===== config.mk =====
export PLATFORM = asap7
export DESIGN_NAME = mem_access_ctrl
export DESIGN_NICKNAME = d
export VERILOG_FILES = /design/src/rtl/mem_access_ctrl.sv
export SDC_FILE = /design/constraint.sdc
export NUM_CORES = 1
export LEC_CHECK = 0
export ABC_AREA = 0
export BUFFER_PORTS_ARGS = -buffer_cell BUFx2_ASAP7_75t_R
export CORE_ASPECT_RATIO = 1.5
export CORE_MARGIN = 0.75
export CORE_UTILIZATION = 49
export CORNER = TC
export CTS_CLUSTER_SIZE = 25
export DETAILED_ROUTE_END_ITERATION = 16
export PLACE_DENSITY = 0.78
export RECOVER_POWER = 25
export SLEW_MARGIN = 20
export SYNTH_ARGS = -nofsm -noshare
export SYNTH_HDL_FRONTEND = slang
export SYNTH_SLANG_ARGS = --single-unit
export TNS_END_PERCENT = 100

===== constraint.sdc =====
# times in ps, capacitances in fF
create_clock -name clk -period 540 [get_ports clk]
set_input_delay 108 -clock clk [delete_from_list [all_inputs] [get_ports clk]]
set_output_delay 108 -clock clk [all_outputs]
set_load 2 [all_outputs]

===== src/rtl/mem_access_ctrl.sv =====
// MEM-stage load/store unit: decodes the EX instruction, runs one req/ack data-bus
// transaction per aligned LOAD/STORE, stalls the pipeline meanwhile and extends load data.
module mem_access_ctrl #(
  parameter int ADDR_W         = 32,
  parameter int TIMEOUT_CYCLES = 255
) (
  input  logic              clk,
  input  logic              reset,
  input  logic              ex_en,
  input  logic [31:0]       ex_insn,
  input  logic [ADDR_W-1:0] ex_alu_out,
  input  logic [31:0]       ex_store_data,
  input  logic              mem_flush,
  output logic              mem_stall,
  output logic [31:0]       mem_data_to_gpr,
  output logic              misalign_err,
  output logic              bus_err,
  output logic              dmem_req,
  output logic              dmem_we,
  output logic [ADDR_W-1:0] dmem_addr,
  output logic [31:0]       dmem_wdata,
  output logic [3:0]        dmem_be,
  input  logic              dmem_ack,
  input  logic [31:0]       dmem_rdata
);

  typedef enum logic [1:0] {S_IDLE, S_REQ, S_DONE} state_t;

  localparam logic [7:0] CNT_LAST = 8'(TIMEOUT_CYCLES - 1);

  state_t            state_q, state_d;
  logic              req_q, req_d;
  logic              we_q, we_d;
  logic [ADDR_W-1:0] addr_q, addr_d;
  logic [3:0]        be_q, be_d;
  logic [31:0]       wdata_q, wdata_d;
  logic [1:0]        lane_q, lane_d;
  logic [2:0]        f3_q, f3_d;
  logic [7:0]        cnt_q, cnt_d;
  logic [31:0]       data_q, data_d;
  logic              bus_err_q, bus_err_d;

  logic [6:0]  opcode;
  logic [2:0]  f3;
  logic        is_load, is_store, f3_ok, misaligned, access, start;
  logic [3:0]  st_be;
  logic [31:0] st_wdata;
  logic [7:0]  ld_byte;
  logic [15:0] ld_half;
  logic [31:0] ld_ext;
  logic        unused_insn;

  assign opcode      = ex_insn[6:0];
  assign f3          = ex_insn[14:12];
  assign unused_insn = ^{ex_insn[31:15], ex_insn[11:7]};

  assign is_load    = (opcode == 7'b0000011);
  assign is_store   = (opcode == 7'b0100011);
  assign f3_ok      = is_load  ? (f3[1:0] != 2'b11) && !(f3[2] && f3[1])
                    : is_store ? (!f3[2] && f3[1:0] != 2'b11) : 1'b0;
  assign misaligned = ((f3[1:0] == 2'b01) && ex_alu_out[0]) ||
                      ((f3[1:0] == 2'b10) && (ex_alu_out[1:0] != 2'b00));
  assign access     = ex_en && !mem_flush && f3_ok;
  assign start      = access && !misaligned;

  always_comb begin
    case (f3[1:0])
      2'b00:   begin st_be = 4'b0001 << ex_alu_out[1:0];            st_wdata = {4{ex_store_data[7:0]}};  end
      2'b01:   begin st_be = ex_alu_out[1] ? 4'b1100 : 4'b0011;     st_wdata = {2{ex_store_data[15:0]}}; end
      default: begin st_be = 4'b1111;                               st_wdata = ex_store_data;            end
    endcase
  end

  // Lane selection uses the address bits latched at issue, not the live EX inputs.
  always_comb begin
    case (lane_q)
      2'd0:    ld_byte = dmem_rdata[7:0];
      2'd1:    ld_byte = dmem_rdata[15:8];
      2'd2:    ld_byte = dmem_rdata[23:16];
      default: ld_byte = dmem_rdata[31:24];
    endcase
    ld_half = lane_q[1] ? dmem_rdata[31:16] : dmem_rdata[15:0];
    case (f3_q)
      3'b000:  ld_ext = {{24{ld_byte[7]}}, ld_byte};
      3'b001:  ld_ext = {{16{ld_half[15]}}, ld_half};
      3'b100:  ld_ext = {24'd0, ld_byte};
      3'b101:  ld_ext = {16'd0, ld_half};
      default: ld_ext = dmem_rdata;
    endcase
  end

  always_comb begin
    state_d      = state_q;
    req_d        = req_q;
    we_d         = we_q;
    addr_d       = addr_q;
    be_d         = be_q;
    wdata_d      = wdata_q;
    lane_d       = lane_q;
    f3_d         = f3_q;
    cnt_d        = cnt_q;
    data_d       = data_q;
    bus_err_d    = 1'b0;
    mem_stall    = 1'b0;
    misalign_err = 1'b0;
    case (state_q)
      S_IDLE: begin
        misalign_err = reset && access && misaligned;
        if (start) begin
          mem_stall = reset;
          req_d     = 1'b1;
          we_d      = is_store;
          addr_d    = {ex_alu_out[ADDR_W-1:2], 2'b00};
          be_d      = is_store ? st_be : 4'b1111;
          wdata_d   = is_store ? st_wdata : 32'd0;
          lane_d    = ex_alu_out[1:0];
          f3_d      = f3;
          cnt_d     = 8'd0;
          data_d    = 32'd0;
          state_d   = S_REQ;
        end
      end
      S_REQ: begin
        mem_stall = 1'b1;
        if (dmem_ack) begin
          req_d   = 1'b0;
          data_d  = we_q ? 32'd0 : ld_ext;
          state_d = S_DONE;
        end else if (cnt_q == CNT_LAST) begin
          req_d     = 1'b0;
          bus_err_d = 1'b1;
          data_d    = 32'd0;
          state_d   = S_DONE;
        end else begin
          cnt_d = cnt_q + 8'd1;
        end
      end
      S_DONE:  state_d = S_IDLE;
      default: state_d = S_IDLE;
    endcase
  end

  always_ff @(posedge clk or negedge reset) begin
    if (!reset) begin
      state_q   <= S_IDLE;
      req_q     <= 1'b0;
      we_q      <= 1'b0;
      addr_q    <= '0;
      be_q      <= 4'd0;
      wdata_q   <= 32'd0;
      lane_q    <= 2'd0;
      f3_q      <= 3'd0;
      cnt_q     <= 8'd0;
      data_q    <= 32'd0;
      bus_err_q <= 1'b0;
    end else begin
      state_q   <= state_d;
      req_q     <= req_d;
      we_q      <= we_d;
      addr_q    <= addr_d;
      be_q      <= be_d;
      wdata_q   <= wdata_d;
      lane_q    <= lane_d;
      f3_q      <= f3_d;
      cnt_q     <= cnt_d;
      data_q    <= data_d;
      bus_err_q <= bus_err_d;
    end
  end

  assign dmem_req        = req_q;
  assign dmem_we         = we_q;
  assign dmem_addr       = addr_q;
  assign dmem_be         = be_q;
  assign dmem_wdata      = wdata_q;
  assign bus_err         = bus_err_q;
  assign mem_data_to_gpr = (state_q == S_DONE) ? data_q : 32'd0;

endmodule


===== asap7_excerpts/config.mk =====
# Some lines of asap7/config.mk
# The design's config.mk overrides what is set with ?=.
export DONT_USE_CELLS          = *x1p*_ASAP7* *xp*_ASAP7*
export DONT_USE_CELLS          += SDF* ICG*
export PLACE_DENSITY ?= 0.60
export MIN_ROUTING_LAYER       ?= M2
export MIN_CLK_ROUTING_LAYER   ?= M4
export MAX_ROUTING_LAYER       ?= M7

===== asap7_excerpts/tech.lef =====
# Some lines of asap7/lef/asap7_tech_1x_201209.lef
LAYER M2
  TYPE ROUTING ;
  DIRECTION HORIZONTAL ;
  WIDTH 0.018 ;
  PITCH 0.045 0.036 ;
END M2
LAYER M3
  TYPE ROUTING ;
  DIRECTION VERTICAL ;
  PITCH 0.036 ;
  WIDTH 0.018 ;
END M3
LAYER M4
  TYPE ROUTING ;
  DIRECTION HORIZONTAL ;
  PITCH 0.048 ;
  WIDTH 0.024 ;
END M4
LAYER M5
  TYPE ROUTING ;
  DIRECTION VERTICAL ;
  PITCH 0.048 ;
  WIDTH 0.024 ;
END M5
LAYER M6
  TYPE ROUTING ;
  DIRECTION HORIZONTAL ;
  PITCH 0.064 ;
  WIDTH 0.032 ;
END M6
LAYER M7
  TYPE ROUTING ;
  DIRECTION VERTICAL ;
  PITCH 0.064 ;
  WIDTH 0.032 ;
  TYPE ROUTING ;
  DIRECTION VERTICAL ;
END M7
# Some lines of asap7/lef/asap7sc7p5t_28_R_1x_220121a.lef
SITE asap7sc7p5t
  CLASS CORE ;
  SIZE 0.054 BY 0.270 ;
END asap7sc7p5t

===== asap7_excerpts/setRC.tcl =====
# Some lines of asap7/setRC.tcl
# Resistance in kohm and capacitance in fF, per um of wire. Final timing uses extracted values instead.
set_layer_rc -layer M2 -resistance 4.62311E-02 -capacitance 1.84542E-01
set_layer_rc -layer M3 -resistance 3.63251E-02 -capacitance 1.53955E-01
set_layer_rc -layer M4 -resistance 2.03083E-02 -capacitance 1.89434E-01
set_layer_rc -layer M5 -resistance 1.93005E-02 -capacitance 1.71593E-01
set_layer_rc -layer M6 -resistance 1.18619E-02 -capacitance 1.76146E-01
set_layer_rc -layer M7 -resistance 1.25311E-02 -capacitance 1.47030E-01
set_wire_rc -signal -resistance 3.23151E-02 -capacitance 1.73323E-01
set_wire_rc -clock -resistance 5.13971E-02 -capacitance 1.44549E-01

===== asap7_excerpts/cells.lib =====
/* Excerpt of the cell library that the flow read, with its values unchanged. It holds, for a
   selection of cell families, the type with the most instances after synthesis of the first run. It
   also covers part of the worst setup path after layout of the first run. Some of that path's arcs
   have their delay table, with only the index points near the path's slews and loads. Units and
   nominal conditions, the same in each file, are given once. Other cells, attributes and tables are
   omitted. */
/* asap7/lib/NLDM/asap7sc7p5t_AO_RVT_TT_nldm_211120.lib.gz */
library (asap7sc7p5t_AO_RVT_TT_nldm_211120) {
  delay_model : table_lookup;
  capacitive_load_unit (1,ff);
  leakage_power_unit : "1pW";
  time_unit : "1ps";
  voltage_unit : "1V";
  nom_temperature : 25;
  nom_voltage : 0.7;
  operating_conditions (PVT_0P7V_25C) {
    process : 1;
    temperature : 25;
    voltage : 0.7;
  }
  cell (AO21x1_ASAP7_75t_R) {
    area : 0.08748;
    leakage_power () {
      value : 121.333;
    }
    pin (Y) {
      direction : output;
      function : "(A1 * A2) + (B)";
    }
    pin (A1) {
      direction : input;
      capacitance : 0.556025;
    }
    pin (A2) {
      direction : input;
      capacitance : 0.57002;
    }
    pin (B) {
      direction : input;
      capacitance : 0.570737;
    }
  }
}
/* asap7/lib/NLDM/asap7sc7p5t_INVBUF_RVT_TT_nldm_220122.lib.gz */
library (asap7sc7p5t_INVBUF_RVT_TT_nldm_211120) {
  lu_table_template (delay_template_7x7_x1) {
    variable_1 : input_net_transition;
    variable_2 : total_output_net_capacitance;
  }
  cell (BUFx2_ASAP7_75t_R) {
    area : 0.0729;
    pin (Y) {
      direction : output;
      function : "A";
      timing () {
        related_pin : "A";
        timing_sense : positive_unate;
        timing_type : combinational;
        cell_fall (delay_template_7x7_x1) {
          index_1 ("10, 20, 40, 80");
          index_2 ("1.44, 2.88");
          values ( \
            "20.1543, 23.2247", \
            "23.8343, 26.8191", \
            "30.2713, 33.4216", \
            "39.1506, 42.5447" \
          );
        }
      }
    }
    pin (A) {
      direction : input;
      capacitance : 0.534279;
    }
  }
  cell (BUFx3_ASAP7_75t_R) {
    area : 0.08748;
    pin (Y) {
      direction : output;
      function : "A";
      timing () {
        related_pin : "A";
        timing_sense : positive_unate;
        timing_type : combinational;
        cell_rise (delay_template_7x7_x1) {
          index_1 ("20, 40");
          index_2 ("23.04, 46.08, 92.16");
          values ( \
            "50.1283, 80.6707, 141.619", \
            "55.5787, 85.9752, 146.954" \
          );
        }
      }
    }
    pin (A) {
      direction : input;
      capacitance : 0.62959;
    }
  }
  cell (INVx1_ASAP7_75t_R) {
    area : 0.04374;
    leakage_power () {
      value : 51.1588;
    }
    pin (Y) {
      direction : output;
      function : "!A";
      timing () {
        related_pin : "A";
        timing_sense : negative_unate;
        timing_type : combinational;
        cell_fall (delay_template_7x7_x1) {
          index_1 ("40, 80, 160");
          index_2 ("1.44, 2.88");
          values ( \
            "17.8226, 24.5832", \
            "23.7179, 33.1966", \
            "31.2389, 44.3655" \
          );
        }
      }
    }
    pin (A) {
      direction : input;
      capacitance : 0.619928;
    }
  }
}
/* asap7/lib/NLDM/asap7sc7p5t_SEQ_RVT_TT_nldm_220123.lib */
library (asap7sc7p5t_SEQ_RVT_TT_nldm_220123) {
  lu_table_template (delay_template_7x7) {
    variable_1 : input_net_transition;
    variable_2 : total_output_net_capacitance;
  }
  cell (DFFASRHQNx1_ASAP7_75t_R) {
    area : 0.37908;
    leakage_power () {
      value : 288.555;
    }
    pin (QN) {
      direction : output;
      function : "IQN";
      timing () {
        related_pin : "CLK";
        timing_sense : non_unate;
        timing_type : rising_edge;
        cell_rise (delay_template_7x7) {
          index_1 ("5, 10, 20");
          index_2 ("2.88, 5.76");
          values ( \
            "65.0016, 79.1087", \
            "66.7304, 80.8384", \
            "70.0939, 84.197" \
          );
        }
      }
    }
    pin (CLK) {
      direction : input;
      capacitance : 0.462899;
    }
    pin (D) {
      direction : input;
      capacitance : 0.561679;
    }
    pin (RESETN) {
      direction : input;
      capacitance : 0.73979;
    }
    pin (SETN) {
      direction : input;
      capacitance : 1.07945;
    }
    ff (IQN,IQNN) {
      clear : "!SETN";
      clocked_on : "CLK";
      next_state : "!D";
      preset : "!RESETN";
    }
  }
}
/* asap7/lib/NLDM/asap7sc7p5t_SIMPLE_RVT_TT_nldm_211120.lib.gz */
library (asap7sc7p5t_SIMPLE_RVT_TT_nldm_211120) {
  lu_table_template (delay_template_7x7_x1) {
    variable_1 : input_net_transition;
    variable_2 : total_output_net_capacitance;
  }
  cell (NAND2x1_ASAP7_75t_R) {
    area : 0.08748;
    pin (Y) {
      direction : output;
      function : "(!A) + (!B)";
      timing () {
        related_pin : "B";
        timing_sense : negative_unate;
        timing_type : combinational;
        cell_rise (delay_template_7x7_x1) {
          index_1 ("10, 20, 40");
          index_2 ("0.72, 1.44, 2.88");
          values ( \
            "10.162, 13.1686, 19.0423", \
            "13.3084, 16.7799, 22.6515", \
            "17.7759, 22.5123, 29.8862" \
          );
        }
      }
    }
    pin (A) {
      direction : input;
      capacitance : 0.990183;
    }
    pin (B) {
      direction : input;
      capacitance : 0.990331;
    }
  }
  cell (NOR2x1_ASAP7_75t_R) {
    area : 0.08748;
    pin (Y) {
      direction : output;
      function : "(!A * !B)";
      timing () {
        related_pin : "B";
        timing_sense : negative_unate;
        timing_type : combinational;
        cell_fall (delay_template_7x7_x1) {
          index_1 ("80, 160");
          index_2 ("0.72, 1.44, 2.88");
          values ( \
            "20.1884, 25.9605, 35.1044", \
            "26.9752, 34.8514, 47.2917" \
          );
        }
      }
    }
    pin (A) {
      direction : input;
      capacitance : 1.00136;
    }
    pin (B) {
      direction : input;
      capacitance : 1.01718;
    }
  }
}

## Cells and area after synthesis of the first run, for the excerpt's cell types

Instances and area:

| cell type | number | area of all instances (µm²) |
|---|---|---|
| INVx1 | 123 | 5.380 |
| DFFASRHQNx1 | 116 | 43.973 |
| AO21x1 | 68 | 5.949 |
| BUFx2 | 46 | 3.353 |
| NOR2x1 | 38 | 3.324 |
| NAND2x1 | 26 | 2.274 |
| BUFx3 | 3 | 0.262 |
| types not in the excerpt (23) | 247 | 29.189 |
| all cells | 667 | 93.706 |

## Cell delays on the worst setup path of the routed design of the first run

Extracted parasitics: loads include the wires, and delays are computed at the effective capacitance, not at the whole load.

- Kind: register to output
- Launch clock arrival: 82.1 ps

Arcs:

| cell type | timing arc | edges | input wire delay (ps) | input transition (ps) | fanout | load (fF) | arc delay (ps) |
|---|---|---|---|---|---|---|---|
| DFFASRHQNx1 | CLK->QN | rise->rise | 0.0 | 13.9 | 6 | 5.45 | 80.3 |
| INVx1 | A->Y | rise->fall | 0.7 | 62.7 | 2 | 1.64 | 22.3 |
| NAND2x1 | B->Y | fall->rise | 0.1 | 25.5 | 1 | 0.71 | 14.5 |
| BUFx3 | A->Y | rise->rise | 0.1 | 25.0 | 32 | 36.40 | 56.3 |
| NOR2x1 | B->Y | rise->fall | 23.3 | 141.8 | 1 | 0.62 | 24.4 |
| BUFx2 | A->Y | fall->fall | 0.0 | 27.4 | 1 | 2.29 | 27.9 |

- Arrival: 332.3 ps
- Data required time: 432.0 ps
- Setup slack: 99.7 ps

==> metrics.md, run 1 <==
| Metric | Value |
|---|---|
| Worst VDD drop | 3.11 mV |
| GRT busiest layer | M3 |
| Placer Congestion | between 0.5 and 0.6 |
| Crit path capture type | primary output |
| Core Region | 188 um2 |
| Pin count of the biggest net entering global routing | between 60 and 70 |
| M2 WL | 669 um |
| Slew of the pin with the lowest slew margin | 310 ps |
| Crit-path leading delay family | buffers and inverters |
| Clock Skew | between 4 and 5 ps |
| Fin nets | 1,108 |
| Initial DRC Count | 204 |
| Yosys reg bits | 116 |
| Worst Path Max Fanout | 32 |
| Slew headroom | 3.24% |
| Final WL | 2120 um |
| Top cell type's share of synthesized area | between 40% and 50% |
| Post-CTS setup buffer count | 0 |
| Post-Place Cell Area | 115 um2 |
| PostCTS Resize Cnt | 0 |
| M2 usage | 21.9% |
| CP bufs+invs | 3 |
| I/O Buffers | between 200 and 250 |
| WP depth | 5 |
| Setup CP Type | reg2out |
| Clock Path Buffers | 2 |
| Fill cell total of the finished layout | 1,043 |
| M3 Use GR | 23.5% |
| Mean Syn Cell Area | 0.140 um2 |
| Cell Area, Synth | 93.7 um2 |
| Drt first pass iters | 4 |
| CTS Hold Bufs | 0 |
| Root buffer cell | BUFx4 |
| Max-slew violations | 0 |
| Cell count after synthesis | 667 |
| Final hold vios | 0 |
| Slowest cell delay on critical path | roughly 80 ps |
| M3 wire len | 1100 um |
| Setup TNS Final | 0 ps |
| Worst skew pair latency | 82 ps |
| Hold Slack | ~38 ps |
| Vias/cell | around 6.6 |
| CTS tree | built |
| Final period util | approximately 80% |
| Design Power | 0.624 mW |
| Largest area contributor in the netlist | DFFASRHQNx1 |
| CTS clock-pin slew for the worst setup and hold paths | 14 ps |
| Status | finished, final reports clean |
| M4 Use GR | 4.80% |
| Count of final setup violators | 0 |
| Ys Warns | 1 |
| CTS HTree Levels | 4 |
| Pwr/cell area | 5210 mW/mm2 |
| Max_cap viols | 0 |
| Non-Filler Instances | 1,111 |
| Vias | 7,306 |
| Die footprint | 236 um2 |
| Req. time, crit path | 432 ps |
| Synthesis-to-layout area growth | 27.9% |
| Final HPWL DP | 1640 um |
| Slowest CP cell | DFFASRHQNx1 |
| Design area | around 120 um2 |
| Sequential fraction of the synthesis area | 46.9% |
| DR WL/cell | roughly 1.9 um |
| Share of cells above drive strength 1 | between 30% and 40% |
| Synth unique cells | 30 |
| First-pass GRT wire length | about 3300 um |
| RSZ-0062 raised after global routing | no |
| Worst EP arrival | 332 ps |
| Wire length on M4 | 255 um |
| CP Cell Sequence | INVx1 > NAND2x1 > BUFx3 > NOR2x1 > BUFx2 |
| Tmin final | around 440 ps |
| Initial core utilization | 49.8% |
| Leak | 90.0 nW |
| Total clock sinks | 116 |
| TritonCTS Buffers | 17 |
| ANT nets after route | 0 |
| Vias in the first global route | ~6,800 |
| I/O pins | 238 |
| Antenna fix cells | 0 |
| Die height | 18.4 um |
| Cells after DPL | 1,080 |
| Overflow after GRT | 0 |
| Drt drc | 0 |
| Worst reg2reg path depth | 5 |
| Global Route Usage Sum | 11.1% |
| Startpoint type of the worst setup path | flip-flop |
| Top post-synthesis cells by area | DFFASRHQNx1 (47%), AO21x1 (6.3%), OAI22x1 (5.8%) |
| Max Clk Rate | 2270 MHz |
| Worst hold path class | in2async |
| Num rows | 62 |
| Die X | approximately 13 um |
==> kinds of logic after synthesis <==
group                  Yosys count  synth area share [%]
flip-flops                     116                  46.9
other                            2                0.0934
AO/OA/AOI/OAI                  253                  30.5
AND/OR/NAND/NOR                119                  11.7
buffers and inverters          175                  10.4
XOR/XNOR                         2                 0.342
==> worst register-to-register path, delay by kind of cell, from the launching register on <==
kind	cells	stage delay, ps
AO/OA/AOI/OAI	3	131
flip-flops	1	118
AND/OR/NAND/NOR	2	109
==> registers in the layout (all words and copies together), names as in the netlist, 2 cells and up <==
register    flops
cnt_q           8
data_q         32
dmem_addr      30
dmem_be         4
dmem_wdata     32
f3_q            3
lane_q          2
state_q         2
==> worst paths after layout <==
path                                 from             endpoint  slack (ps)
max                            state_q[1]  mem_data_to_gpr[15]         100
min                                 reset        dmem_wdata[8]          38
max reg2reg                     lane_q[1]           data_q[30]         155
min reg2reg                    dmem_be[2]           dmem_be[2]          57
max in group asynchronous           reset        dmem_addr[20]         202
min in group clk           ex_alu_out[12]        dmem_addr[12]          47
==> layout by cell type, fill, tap and decap left out, drive strengths merged, types with 2 or more instances in the layout <==
| cell type | instances |
|---|---|
| BUF | 251 |
| INV | 128 |
| DFFASRHQN | 116 |
| TIEHI | 116 |
| AO21 | 68 |
| OA21 | 50 |
| NOR2 | 38 |
| OAI22 | 37 |
| OA211 | 31 |
| NAND2 | 26 |
| OAI21 | 25 |
| AO22 | 24 |
| AND3 | 17 |
| AND2 | 14 |
| OR3 | 8 |
| AND4 | 7 |
| AO221 | 7 |
| AOI21 | 5 |
| AO32 | 4 |
| OR4 | 3 |
| OR5 | 2 |
| NAND3 | 2 |
| XNOR2 | 2 |
| TIELO | 2 |
==> cell type report <==
type / count / area, um2 / area share (%)
repair buffers: 225 / 16.6 / 13.9
inverters: 123 / 5.38 / 4.49
clock inverters: 5 / 0.423 / 0.353
multi-input cells: 374 / 39.9 / 33.3
flip-flops and latches: 116 / 44.0 / 36.7
tie cells: 118 / 5.16 / 4.31
clock buffers: 26 / 4.86 / 4.05
well taps: 124 / 3.62 / 3.02
==> layer usage <==
layer / part of all wire [%] / up-vias
M2: 31 / 3886
M7: 0 / -
M3: 52 / 550
M5: 4.6 / 2
M6: 0.047 / 0
M1: - / 2757
M4: 12 / 111
==> power breakdown <==
group | switching (mW) | internal [mW]
Combinational | 0.0624 | 0.0586
Clock | 0.105 | 0.186
Sequential | 0.0148 | 0.198
Total | 0.182 | 0.442
==> synth_stat cells <==
library cell and n:
OA211x2 31, AND4x1 7, OA21x2 50, AND3x1 17, AO32x1 4, NAND2x1 26, AO22x1 24, BUFx12f 3
AND5x2 1, BUFx2 46, OR3x1 8, AO21x1 68, AO31x2 1, INVx1 123, NAND3x1 2, OAI21x1 25
BUFx3 3, OR2x2 1, OAI22x1 37, TIEHIx1 1, AND2x2 14, DFFASRHQNx1 116, XNOR2x2 2, AOI21x1 5
OA22x2 1, NOR2x1 38, AO221x1 7, TIELOx1 1, OR4x1 3, OR5x1 2
==> per-stage QoR <==
step           setup WS, ps  utilization [%]
2_1_floorplan           113                -
3_3_place_gp            103             61.0
3_5_place_dp            101             61.0
4_1_cts                 103             63.8
5_1_grt                86.8             63.8
6_report               99.7             63.8
Power figures use the tool's default switching activity.
==> inputs of run 2 (changes only) <==
Settings changed: CORE_UTILIZATION 49 to 48, PLACE_DENSITY 0.78 to 0.79.
Clock period 540 ps to 370 ps, I/O delays scaled along.
==> run 2 against run 1 <==
Compared with the run above: the flow now finishes with violations (max-capacitance violations, max-slew violations); non-clock buffer count grew 10; combinational power rose by 48%; setup slack lost 89 ps; design area is 0.86% higher.
==> metrics.md, run 2 (synthesis gave the netlist of run 1 again) <==
| Metric | Value |
|---|---|
| Status | complete, but fails checks (was finished, final reports clean) |
| Violated checks | max-capacitance violations, max-slew violations |
| Flop pwr share | 34.6% (was 34.0%) |
| Core Region | 194 um2 (was 188 um2) |
| Synthesis-to-layout area growth | 29.0% (was 27.9%) |
| Drt first pass iters | 5 (was 4) |
| Global Route Usage Sum | 11.1% (about the same) |
| CP bufs+invs | 1 (was 3) |
| R2R Setup Slk | 17 ps (was 155 ps) |
| Net Sw Frac | 30.0% (was 29.1%) |
| Worst VDD drop | 2.66 mV (was 3.11 mV) |
| Num rows | 63 (was 62) |
| Req. time, crit path | 296 ps (was 432 ps) |
| Total clock sinks | 116 (unchanged) |
| Slew headroom | -53.1% (was 3.24%) |
| I/O Buffers | 213 (unchanged) |
| Design area | 121 um2 (was 120 um2) |
| Most common cell after layout, fill and taps aside | BUFx2 (unchanged) |
| Final hold vios | 0 (unchanged) |
| Startpoint type of the worst setup path | flip-flop (unchanged) |
| Slowest cell delay on critical path | 70 ps (was 80 ps) |
| Max Clk Rate | 2780 MHz |
| Die footprint | 240 um2 (was 236 um2) |
| Final WL | 2150 um (was 2120 um) |
| Tmin final | 359 ps |
| Initial core utilization | 48.3% (was 49.8%) |
| Worst EP arrival | 285 ps (was 332 ps) |
| Setup TNS Final | 0 ps (unchanged) |
| RSZ-0062 raised after global routing | no (unchanged) |
| M2 WL | 670 um (was 669 um) |
| Fill cell total of the finished layout | 1,063 (was 1,043) |
| Overflow after GRT | 0 (unchanged) |
| ANT nets after route | 0 (unchanged) |
| Wire length on M4 | 251 um (was 255 um) |
| Vias in the first global route | 7,122 (was 6,847) |
| Max_cap viols | 1 (was 0) |
| M3 wire len | 1120 um (was 1100 um) |
| Vias/cell | 6.59 (was 6.58) |
| Worst hold path class | in2reg (was in2async) |
| Clk pwr share | 45.3% (was 46.6%) |
| Share of cells above drive strength 1 | 37.0% (was 36.2%) |
| Clock Path Buffers | 2 (unchanged) |
| TritonCTS Buffers | 17 (unchanged) |
| Final period util | a little over nine tenths |
| Clock Skew | 4.60 ps (was 4.61 ps) |
| Count of final setup violators | 0 (unchanged) |
| Slew of the pin with the lowest slew margin | 490 ps (was 310 ps) |
| Crit-path leading delay family | simple AND/OR/NAND/NOR gates (was buffers and inverters) |
| Leak | 92.7 nW (was 90.0 nW) |
| First-pass GRT wire length | 3380 um (was 3350 um) |
| Pin count of the biggest net entering global routing | 117 (was 64) |
| Max-slew violations | 117 (was 0) |
| Most frequent cells in the layout | BUFx2 (218), INVx1 (123), DFFASRHQNx1 (116), TIEHIx1 (116), AO21x1 (68) (was BUFx2 (217), INVx1 (123), DFFASRHQNx1 (116), TIEHIx1 (116), AO21x1 (68)) |
| Worst skew pair latency | 82 ps (about the same) |
| Pwr/cell area | 7370 mW/mm2 (was 5210 mW/mm2) |
| CTS clock-pin slew for the worst setup and hold paths | 15 ps (was 14 ps) |
| Drt drc | 0 (unchanged) |
| Crit path capture type | primary output (unchanged) |
| CP Cell Sequence | AND3x1 > AND4x2 > AND4x1 > BUFx2 (was INVx1 > NAND2x1 > BUFx3 > NOR2x1 > BUFx2) |
| CTS HTree Levels | 4 (unchanged) |
| Worst Path Max Fanout | 5 (was 32) |
| Slowest CP cell | DFFASRHQNx1 (unchanged) |
| Switch Pwr | 0.268 mW (was 0.182 mW) |
| Final HPWL DP | 1630 um (was 1640 um) |
| Root buffer cell | BUFx4 (unchanged) |
| CTS tree | built (unchanged) |
| Vias | 7,409 (was 7,306) |
| Antenna fix cells | 0 (unchanged) |
| I/O pins | 238 (unchanged) |
| Post-Place Cell Area | 116 um2 (was 115 um2) |
| DR WL/cell | 1.91 um (about the same) |
| Placer Congestion | 0.570 (was 0.569) |
| Fin nets | 1,118 (was 1,108) |
| Initial DRC Count | 149 (was 204) |
| Die X | 12.9 um (was 12.8 um) |
| Die height | 18.6 um (was 18.4 um) |
| Cell Int Power | 0.624 mW (was 0.442 mW) |
| Setup CP Type | reg2out (unchanged) |
| Combinational power share | 20.0% (was 19.4%) |
==> run 2: changes by cell type in the layout (fill, tap and decap cells not counted), sizes merged <==
cell / change
INV: +2
BUF: +9
==> run 2: layout make-up <==
class                   count  area (um2)  area share [%]
clock buffers              25        4.45            3.68
clock inverters             7       0.525           0.434
inverters                 123        5.38            4.45
multi-input cells         374        39.9            33.0
flip-flops and latches    116        44.0            36.4
well taps                 126        3.67            3.04
tie cells                 118        5.16            4.27
repair buffers            235        17.9            14.8
==> run 2: metal layers <==
metal | vias up | global-route usage, % | part of all wire (%)
M3 | 533 | 24.0 | 52
M4 | 127 | 4.43 | 12
M7 | - | 0 | 0
M5 | 4 | 4.43 | 5.0
M6 | 0 | 0 | 0
M2 | 3967 | 21.5 | 31
M1 | 2778 | - | -
==> run 2: power by group through the flow <==
stage	Sequential [mW]	Combinational, mW	Clock (mW)
4_1_cts	0.309	0.179	0.407
2_1_floorplan	0.310	0.128	0
5_1_grt	0.310	0.188	0.421
3_3_place_gp	0.313	0.177	0
3_5_place_dp	0.314	0.178	0
6_report	0.309	0.179	0.404
==> run 2: through the flow <==
step | std cells | setup WS (ps) | util (%) | hold WS, ps | power, mW
after floorplan | 783 | 11.3 | - | 52.8 | 0.438
after global placement | 1088 | 24.6 | 59.7 | 56.9 | 0.490
after detailed placement | 1088 | 20.7 | 59.7 | 56.8 | 0.492
after CTS | 1122 | 3.46 | 62.3 | 11.4 | 0.894
after global routing | 1124 | 0.828 | 62.4 | 7.68 | 0.920
final | 1124 | 10.6 | 62.4 | 13.4 | 0.891
==> run 2: worst paths after layout <==
path,from,to,cells past startpoint
min in group asynchronous,reset,dmem_wdata[30],2
min,ex_alu_out[31],dmem_addr[31],2
max,state_q[1],misalign_err,4
min reg2reg,dmem_wdata[25],dmem_wdata[25],1
max reg2reg,lane_q[1],data_q[28],5
max in group asynchronous,reset,dmem_addr[15],2
==> run 2: worst register-to-register path, stage delays in order (launching register included) <==
cell and delay (ps):
DFFASRHQNx1 97, NAND2x1 21, OA211x2 40, OR4x1 86
OA211x2 70, OAI22x1 17
==> run 2: repair_timing <==
item | CTS | global route
setup buffers | 2 | 2
hold buffers | 0 | 0
gates resized for setup | 0 | 2
endpoints found under the setup margin | 5 | 33
